File: src/rtl/count_pkg.sv
// Shared types and constants for the up/down count rate controller.
package count_pkg;

  localparam int unsigned PRESCALE_W = 27;

  typedef enum logic [1:0] {
    IDLE = 2'd0,
    UP   = 2'd1,
    DOWN = 2'd2
  } state_t;

endpackage

File: src/rtl/count_rate_ctrl_if.sv
// Key/rate inputs, digit feedback and step strobes between controller and datapath.
interface count_rate_ctrl_if;

  logic       sw_rate;
  logic       key_up;
  logic       key_dn;
  logic [3:0] ones_digit;
  logic [3:0] tens_digit;
  logic       ones_inc;
  logic       ones_dec;
  logic       tens_inc;
  logic       tens_dec;
  logic       wrap;
  logic [1:0] state;

  modport slave (
    input  sw_rate, key_up, key_dn, ones_digit, tens_digit,
    output ones_inc, ones_dec, tens_inc, tens_dec, wrap, state
  );

  modport master (
    output sw_rate, key_up, key_dn, ones_digit, tens_digit,
    input  ones_inc, ones_dec, tens_inc, tens_dec, wrap, state
  );

endinterface

File: src/rtl/count_rate_ctrl_sync2.sv
// Two-flop synchronizer for a single asynchronous level input.
module sync2 (
  input  logic i_clk,
  input  logic i_rst,
  input  logic i_d,
  output logic o_q
);

  logic r_meta;
  logic r_sync;

  always_ff @(posedge i_clk or posedge i_rst) begin
    if (i_rst) begin
      r_meta <= '0;
      r_sync <= '0;
    end else begin
      r_meta <= i_d;
      r_sync <= r_meta;
    end
  end

  assign o_q = r_sync;

endmodule

File: src/rtl/count_rate_ctrl.sv
// Key-driven up/down step controller for a two-digit BCD counter with
// selectable step rate; emits registered one-cycle inc/dec/carry/wrap strobes.
module count_rate_ctrl
  import count_pkg::*;
#(
  parameter int unsigned FAST_DIV = 50000000,
  parameter int unsigned SLOW_DIV = 100000000
) (
  input logic             clk,
  input logic             rst,
  count_rate_ctrl_if.slave bus
);

  logic w_up_s;
  logic w_dn_s;
  logic w_rate_s;

  sync2 u_sync_up   (.i_clk(clk), .i_rst(rst), .i_d(bus.key_up),  .o_q(w_up_s));
  sync2 u_sync_dn   (.i_clk(clk), .i_rst(rst), .i_d(bus.key_dn),  .o_q(w_dn_s));
  sync2 u_sync_rate (.i_clk(clk), .i_rst(rst), .i_d(bus.sw_rate), .o_q(w_rate_s));

  state_t                r_state;
  state_t                w_next;
  logic [PRESCALE_W-1:0] r_cnt;
  logic [PRESCALE_W-1:0] w_div_m1;
  logic                  r_rate_q;
  logic                  w_rate_chg;
  logic                  w_run;
  logic                  w_tick;
  logic                  w_step;

  logic w_ones_inc, w_ones_dec, w_tens_inc, w_tens_dec, w_wrap;
  logic r_ones_inc, r_ones_dec, r_tens_inc, r_tens_dec, r_wrap;

  assign w_div_m1   = w_rate_s ? PRESCALE_W'(SLOW_DIV - 1) : PRESCALE_W'(FAST_DIV - 1);
  assign w_run      = (r_state == UP) || (r_state == DOWN);
  assign w_rate_chg = (w_rate_s != r_rate_q);
  assign w_tick     = w_run && (r_cnt == w_div_m1);
  // A tick loses to a state exit or a rate change, both of which restart the period.
  assign w_step     = w_tick && (w_next == r_state) && !w_rate_chg;

  always_comb begin
    w_next     = r_state;
    w_ones_inc = 1'b0;
    w_ones_dec = 1'b0;
    w_tens_inc = 1'b0;
    w_tens_dec = 1'b0;
    w_wrap     = 1'b0;

    case (r_state)
      IDLE: begin
        if (w_up_s && !w_dn_s)      w_next = UP;
        else if (w_dn_s && !w_up_s) w_next = DOWN;
      end
      UP: begin
        if (!w_up_s || w_dn_s) w_next = IDLE;
      end
      DOWN: begin
        if (!w_dn_s || w_up_s) w_next = IDLE;
      end
      default: w_next = IDLE;
    endcase

    if (w_step && (r_state == UP)) begin
      w_ones_inc = 1'b1;
      w_tens_inc = (bus.ones_digit == 4'd9);
      w_wrap     = (bus.ones_digit == 4'd9) && (bus.tens_digit == 4'd9);
    end else if (w_step && (r_state == DOWN)) begin
      w_ones_dec = 1'b1;
      w_tens_dec = (bus.ones_digit == 4'd0);
      w_wrap     = (bus.ones_digit == 4'd0) && (bus.tens_digit == 4'd0);
    end
  end

  always_ff @(posedge clk or posedge rst) begin
    if (rst) r_state <= IDLE;
    else     r_state <= w_next;
  end

  always_ff @(posedge clk or posedge rst) begin
    if (rst) begin
      r_cnt    <= '0;
      r_rate_q <= 1'b0;
    end else begin
      r_rate_q <= w_rate_s;
      if (!w_run || (w_next != r_state) || w_rate_chg || w_tick) r_cnt <= '0;
      else                                                       r_cnt <= r_cnt + PRESCALE_W'(1);
    end
  end

  always_ff @(posedge clk or posedge rst) begin
    if (rst) begin
      r_ones_inc <= 1'b0;
      r_ones_dec <= 1'b0;
      r_tens_inc <= 1'b0;
      r_tens_dec <= 1'b0;
      r_wrap     <= 1'b0;
    end else begin
      r_ones_inc <= w_ones_inc;
      r_ones_dec <= w_ones_dec;
      r_tens_inc <= w_tens_inc;
      r_tens_dec <= w_tens_dec;
      r_wrap     <= w_wrap;
    end
  end

  assign bus.ones_inc = r_ones_inc;
  assign bus.ones_dec = r_ones_dec;
  assign bus.tens_inc = r_tens_inc;
  assign bus.tens_dec = r_tens_dec;
  assign bus.wrap     = r_wrap;
  assign bus.state    = r_state;

endmodule
File: src/flat_wrapper.sv
// flat-port wrapper written by rule: the top's interface ports become plain ports
module count_rate_ctrl_flat import count_pkg::*;
#(
  parameter int unsigned FAST_DIV = 50000000,
  parameter int unsigned SLOW_DIV = 100000000
)
  (clk, rst, bus_sw_rate, bus_key_up, bus_key_dn, bus_ones_digit, bus_tens_digit, bus_ones_inc, bus_ones_dec, bus_tens_inc, bus_tens_dec, bus_wrap, bus_state);
  count_rate_ctrl_if bus_i ();
  input logic clk;
  input logic rst;
  input wire logic [$bits(bus_i.sw_rate)-1:0] bus_sw_rate;
  input wire logic [$bits(bus_i.key_up)-1:0] bus_key_up;
  input wire logic [$bits(bus_i.key_dn)-1:0] bus_key_dn;
  input wire logic [$bits(bus_i.ones_digit)-1:0] bus_ones_digit;
  input wire logic [$bits(bus_i.tens_digit)-1:0] bus_tens_digit;
  output wire logic [$bits(bus_i.ones_inc)-1:0] bus_ones_inc;
  output wire logic [$bits(bus_i.ones_dec)-1:0] bus_ones_dec;
  output wire logic [$bits(bus_i.tens_inc)-1:0] bus_tens_inc;
  output wire logic [$bits(bus_i.tens_dec)-1:0] bus_tens_dec;
  output wire logic [$bits(bus_i.wrap)-1:0] bus_wrap;
  output wire logic [$bits(bus_i.state)-1:0] bus_state;
  assign bus_i.sw_rate = bus_sw_rate;
  assign bus_i.key_up = bus_key_up;
  assign bus_i.key_dn = bus_key_dn;
  assign bus_i.ones_digit = bus_ones_digit;
  assign bus_i.tens_digit = bus_tens_digit;
  assign bus_ones_inc = bus_i.ones_inc;
  assign bus_ones_dec = bus_i.ones_dec;
  assign bus_tens_inc = bus_i.tens_inc;
  assign bus_tens_dec = bus_i.tens_dec;
  assign bus_wrap = bus_i.wrap;
  assign bus_state = bus_i.state;
  count_rate_ctrl #(.FAST_DIV(FAST_DIV), .SLOW_DIV(SLOW_DIV)) u_core (.clk(clk), .rst(rst), .bus(bus_i));
endmodule
File: config.mk
export PLATFORM = asap7
export DESIGN_NAME = count_rate_ctrl_flat
export DESIGN_NICKNAME = d
export VERILOG_FILES = /design/src/rtl/count_pkg.sv /design/src/rtl/count_rate_ctrl_if.sv /design/src/rtl/count_rate_ctrl_sync2.sv /design/src/rtl/count_rate_ctrl.sv /design/src/flat_wrapper.sv
export SDC_FILE = /design/constraint.sdc
export NUM_CORES = 1
export LEC_CHECK = 0
export ABC_CLOCK_PERIOD_IN_PS = 320
export BUFFER_PORTS_ARGS = -buffer_cell BUFx2_ASAP7_75t_R
export CAP_MARGIN = 40
export CORE_AREA = 1 1 11.1 11.3
export CORNER = BC
export DETAILED_ROUTE_END_ITERATION = 12
export DIE_AREA = 0 0 12.1 12.3
export GPL_TIMING_DRIVEN = 0
export PLACE_DENSITY = 0.48
export SKIP_CTS_REPAIR_TIMING = 1
export SYNTH_ARGS = -nofsm -noshare
export SYNTH_HDL_FRONTEND = slang
export SYNTH_SLANG_ARGS = --single-unit
File: constraint.sdc
# times in ps, capacitances in fF
create_clock -name clk -period 320 [get_ports clk]
set_clock_uncertainty 15 [all_clocks]
set_input_delay 16 -clock clk [delete_from_list [all_inputs] [get_ports clk]]
set_output_delay 16 -clock clk [all_outputs]
set_load 5 [all_outputs]
==> reports/results.ini, run 1 <==
[synth]
synth_comb_area_leader = simple AND/OR/NAND/NOR gates
synth_commonest_cells = DFFASRHQNx1 (41), AND3x1 (26), INVx1 (22)
synth.avg_cell_area_um2 = 0.1565
synth.top_cell.area_share_pct = 52.82
syn_inst = 188
synth_xor_area_share_pct = 4.906
ys_seq_area_share_pct = 52.82
async_flop_share_pct = 100.0
ys_warn_count = 1
synth_area_leaders = DFFASRHQNx1 (53%), AND3x1 (7.7%), NAND2x1 (4.5%)
synth_seq_cells = 41
yosysMostFrequentCell = DFFASRHQNx1
syn_area_um2 = 29.42
synth-simple-area-share_pct = 32.66
yosys.area.top_type = DFFASRHQNx1
ys.flop_type = DFFASRHQNx1
synth_compound_area_share_pct = 4.807
synth_adder_area_share_pct = 0
ys_types = 30

[job]
maxCapViolCount = 0

[setup_path]
path_buf_inv = 0
worst_path_max_delay_cell = DFFASRHQNx1
worstSetupPathType = register to register
cp_slowest_stage_delay_ps = 57
cp.arrival_ps = 279
crit_fanout = 6
critical_path.startpoint_type = register
crit_top_cell = OR3x2
crit_path_cell_trace = OR4x2 -> OR3x2 -> OR3x2 -> OR3x1 -> XOR2x2 -> AND2x4
crit_path_end_kind = register
critical-path-top-delay-family = simple AND/OR/NAND/NOR gates
required_ps = 332

[power]
pwr_density_cell_nw_per_um2 = 6511
p_leak_nw = 16.66
vdd_drop_max_v = 0.001488

[layout]
area_delta_synth_final_pct = 28.94
drive_gt1_share_pct = 35.66
antenna_cells = 0
final_nets = 298
fin_area_um2 = 37.94
n_fill_cell = 515
register_area_um2 = 15.54
multi_input_area_um2 = 12.47

[route]
drtAntennaViolNets = 0
drc_errors = 0
drtIter0Drc = 35
wire_per_inst_um = 1.319
vias = 1919
routed_wl_um = 475
dr.pass1.iters = 3
post_drt_via_cell_ratio = 5.331

[sta]
period_share_pct = 83.25
fin_tns_setup_ps = 0
max_clock_freq_mhz = 3754
max_slew_margin_pct = 84.65
slew_violations = 0
worst_slew_pin_slew_ps = 49.11
finalSetupViolCount = 0
hold_violations = 0
grt_setup_unrepaired = no
finalCriticalPeriod_ps = 266.4

[clock_network]
clkSlewWorstSetupHoldPaths_ps = 27
clkSinkCount = 41
cts_root_buf = BUFx2
cts_buffers = 5
clock_tree.htree_level_count = 2
tritoncts = done
clk_path_buf_depth = 2
clk_latency_ps = 39

[place]
hpwl_um = 341.6
io_buffers = 19
gp_congestion = 0.4966
placed_cell_area_um2 = 35.24

[floorplan]
die_x_um = 12.10
die_h_um = 12.30
ios = 20
core_area_um2 = 100.3
core.rowCount = 37
die_area_um2 = 148.8
initial_core_util_pct = 29.32

[min_path]
hp-class = input pin to register

[global_route]
grt_usage_pct = 3.918
use_m4_pct = 1.409
grt.overflow.total = 0
grt_pass1_wl_um = 751
m2_usage_pct = 8.513
grt_util_m3_pct = 7.730
grt_pass1_vias = 1686
grt_max_degree = 22
busiest_layer = M2

[outcome]
outcome = completed

-- flip-flops by register name, indices dropped and copies added (netlist names) --
| signal | count |
|---|---|
| u_core.bus.ones_dec | 1 |
| u_core.bus.ones_inc | 1 |
| u_core.bus.state | 2 |
| u_core.bus.tens_dec | 1 |
| u_core.bus.tens_inc | 1 |
| u_core.bus.wrap | 1 |
| u_core.r_cnt | 27 |
| u_core.r_rate_q | 1 |
| u_core.u_sync_dn.o_q | 1 |
| u_core.u_sync_dn.r_meta | 1 |
| u_core.u_sync_rate.o_q | 1 |
| u_core.u_sync_rate.r_meta | 1 |
| u_core.u_sync_up.o_q | 1 |
| u_core.u_sync_up.r_meta | 1 |
-- worst paths after layout --
| check | startpoint | to | slack, ps | cells past startpoint |
|---|---|---|---|---|
| worst max-delay path | u_core.r_cnt[0] | u_core.r_cnt[16] | 54 | 6 |
| worst min-delay path | bus_ones_digit[2] | u_core.bus.tens_dec | 1 | 4 |
| worst max register to register | u_core.r_cnt[0] | u_core.r_cnt[16] | 54 | 6 |
| worst min register to register | u_core.u_sync_rate.r_meta | u_core.u_sync_rate.o_q | 16 | 1 |
| max in group asynchronous | rst | u_core.r_cnt[3] | 240 | 7 |
| min in group asynchronous | rst | u_core.r_cnt[14] | 12 | 6 |
-- power by group --
part	total, mW	leakage, nW	switching (mW)	internal (mW)
Clock	0.0936	0.348	0.0606	0.0330
Sequential	0.117	4.23	0.00192	0.115
Combinational	0.0363	12.1	0.0199	0.0165
Total	0.247	16.7	0.0823	0.165
-- final cells by class --
class,instances,area share (%)
multi-input cells,119,32.86
repair buffers,50,10.61
clock buffers,8,1.537
tie cells,41,4.727
flip-flops and latches,41,40.97
plain buffers,4,0.9224
inverters,23,2.690
well taps,74,5.688
-- placed cells by master (no fill, tap or decap), drive strengths merged, types with 2 or more instances in the layout --
cell type,netlist,routed
BUF,4,62
DFFASRHQN,41,41
TIEHI,1,41
AND3,27,27
INV,23,23
NAND2,15,15
OR3,10,10
OR2,9,9
AND2,9,9
OR4,8,8
NOR2,7,7
AND4,6,6
XOR2,6,6
OAI21,4,4
AND5,4,4
XNOR2,3,3
OA21,2,2
AO21,2,2
AOI21,2,2
OR5,2,2
-- worst reg2reg max path, stage by stage, from the launching register on --
cell         delay (ps)
DFFASRHQNx1          57
OR4x2                43
OR3x2                33
OR3x2                34
OR3x1                31
XOR2x2               29
AND2x4               13
-- cells by family after synthesis --
group | Yosys count
other | 1
buffers and inverters | 27
and+or+nand+nor | 98
DFF | 41
xor gates and xnor gates | 9
AOI/OAI and AO/OA | 12
-- through the flow --
| step | power [mW] | hold slack (ps) | utilization (%) | instances | worst slack [ps] |
|---|---|---|---|---|---|
| 2_1_floorplan | 0.1412 | -8.972 | - | 228 | 69.43 |
| 3_3_place_gp | 0.1480 | 2.041 | 34.60 | 321 | 56.30 |
| 3_5_place_dp | 0.1508 | 2.158 | 35.12 | 323 | 57.46 |
| 4_1_cts | 0.2435 | -43.30 | 35.70 | 331 | 53.40 |
| 5_1_grt | 0.2571 | -0.2630 | 37.81 | 360 | 47.07 |
| 6_report | 0.2470 | 1.359 | 37.81 | 360 | 53.61 |
-- routing by layer --
metal | vias to the layer above | part of all wire (%) | wire, um
M4 | 17 | 5.7 | 27
M3 | 47 | 49 | 233
M2 | 1069 | 41 | 194
M1 | 786 | - | -
M7 | - | 0 | 0
M5 | 0 | 4.2 | 20
M6 | 0 | 0 | 0
(Power assumes the default switching activity.)
==> run 2, diff against run 1 <==
ABC_CLOCK_PERIOD_IN_PS = 240   (was 320)
PLACE_DENSITY = 0.5   (was 0.48)
clock period = 240 ps   (was 320 ps; I/O delays follow)
==> run 2 against run 1 <==
Net effect: the run now ends with negative setup slack unresolved; combinational power up 47%; hold slack gained 2.9 ps; critical path depth is the same.
==> reports/results.ini, run 2 (synthesis results as in run 1) <==
[outcome]
outcome = complete, but fails checks
violations = negative setup slack

[floorplan]
die_h_um = 12.30
die_x_um = 12.10
initial_core_util_pct = 29.32
ios = 20
die_area_um2 = 148.8
core.rowCount = 37
core_area_um2 = 100.3

[sta]
fin_tns_setup_ps = -65.60
period_share_pct = 106.7
finalCriticalPeriod_ps = 256.2
slew_violations = 0
setup_ws_ps = -16.15
hold_violations = 0
worst_slew_pin_slew_ps = 44.17
max_slew_margin_pct = 86.20
max_clock_freq_mhz = 3904
finalSetupViolCount = 6
grt_setup_unrepaired = yes

[layout]
antenna_cells = 0
regMostFlops = u_core.r_cnt
final_common_cell = BUFx2
drive_gt1_share_pct = 40.45
mostFrequentLayoutCells = BUFx2 (61), DFFASRHQNx1 (41), TIEHIx1 (41)
finalNonFillerCells = 383
largest_reg_flops = 27
final_nets = 321
post-route-util_pct = 40.09
area_delta_synth_final_pct = 36.72

[setup_path]
cp.arrival_ps = 269
critical_path.startpoint_type = register
worstSetupPathType = register to register
crit_path_end_kind = register
crit_fanout = 5
required_ps = 253

[route]
vias = 2041
wire_per_inst_um = 1.308
drtIter0Drc = 21
m3_length_um = 244
wl_m4_um = 28
drtAntennaViolNets = 0
drc_errors = 0
routed_wl_um = 501
drt-m2-wl_um = 206
post_drt_via_cell_ratio = 5.329
dr.pass1.iters = 2

[power]
pwr_density_cell_nw_per_um2 = 9640
p_sw_share_pct = 29.57
power_switching_mw = 0.1147
power_frac_clock_pct = 46.0
internal-power_mw = 0.2731
p_leak_nw = 19.70
vdd_drop_max_v = 0.002665
pwr-share-comb_pct = 13.8
seqPwrFrac_pct = 40.2

[global_route]
grt_max_degree = 19
grt_pass1_vias = 1811
grt_pass1_wl_um = 781
grt.overflow.total = 0
grt_usage_pct = 4.014

[place]
dp.cells = 323
io_buffers = 19
hpwl_um = 349.8
gp_congestion = 0.4963
pre_cts_slack_ps = -20.73

[clock_network]
cts_root_buf = BUFx2
clk_path_buf_depth = 2
clk_latency_ps = 39
clock_tree.htree_level_count = 2
tritoncts = done
cts_buffers = 5
clkSlewWorstSetupHoldPaths_ps = 28
clkSinkCount = 41

[job]
maxCapViolCount = 0

[min_path]
hp-class = input pin to register

## run 2: worst max-delay path: stages (launching register included)
cell and delay (ps):
DFFASRHQNx1 55, OR4x2 40, OR3x2 31, OR3x2 31, OR4x1 31, XOR2x2 26
AND2x4 13
## run 2: metal layers
| layer | vias to the layer above | share of wire (%) | track usage (%) |
|---|---|---|---|
| M7 | - | 0 | 0 |
| M6 | 0 | 0 | 0 |
| M5 | 0 | 4.0 | 1.565 |
| M1 | 832 | - | - |
| M3 | 73 | 49 | 8.020 |
| M2 | 1119 | 41 | 8.748 |
| M4 | 17 | 5.6 | 1.329 |
## run 2: path summary, 6_finish.rpt
path                                        end                    start  slack (ps)  depth (start not counted)
max in group asynchronous       u_core.r_cnt[5]                      rst         161                          7
hold / removal                  u_core.bus.wrap        bus_ones_digit[3]           4                          5
hold reg to reg            u_core.u_sync_dn.o_q  u_core.u_sync_dn.r_meta          17                          1
min in group asynchronous      u_core.r_cnt[17]                      rst           7                          6
setup reg to reg               u_core.r_cnt[26]          u_core.r_cnt[1]         -16                          6
setup / recovery               u_core.r_cnt[26]          u_core.r_cnt[1]         -16                          6
## run 2: stage by stage
stage,hold WS [ps],cell area (um2),total power [mW]
3_3_place_gp,-1.803,34.72,0.1973
2_1_floorplan,-12.97,31.17,0.1883
5_1_grt,2.978,40.23,0.4009
3_5_place_dp,-1.730,35.21,0.2008
6_report,4.299,40.23,0.3878
4_1_cts,-48.02,36.16,0.3777
## run 2: power by group through the flow
stage | sequential, mW | clock [mW] | combinational [mW]
finish | 0.156 | 0.178 | 0.0535
detailed placement | 0.161 | 0 | 0.0396
floorplan | 0.161 | 0 | 0.0273
global placement | 0.161 | 0 | 0.0360
CTS | 0.156 | 0.182 | 0.0396
global route | 0.156 | 0.188 | 0.0564
## run 2: cell type report
| type | count | area [um2] |
|---|---|---|
| Clock buffer | 8 | 0.9477 |
| Tap cell | 74 | 2.158 |
| Multi-Input combinational cell | 119 | 12.47 |
| Tie cell | 41 | 1.793 |
| Fill cell | 502 | 60.11 |
| Inverter | 23 | 1.021 |
| Timing Repair Buffer | 73 | 5.890 |
| Sequential cell | 41 | 15.54 |
| Buffer | 4 | 0.4082 |
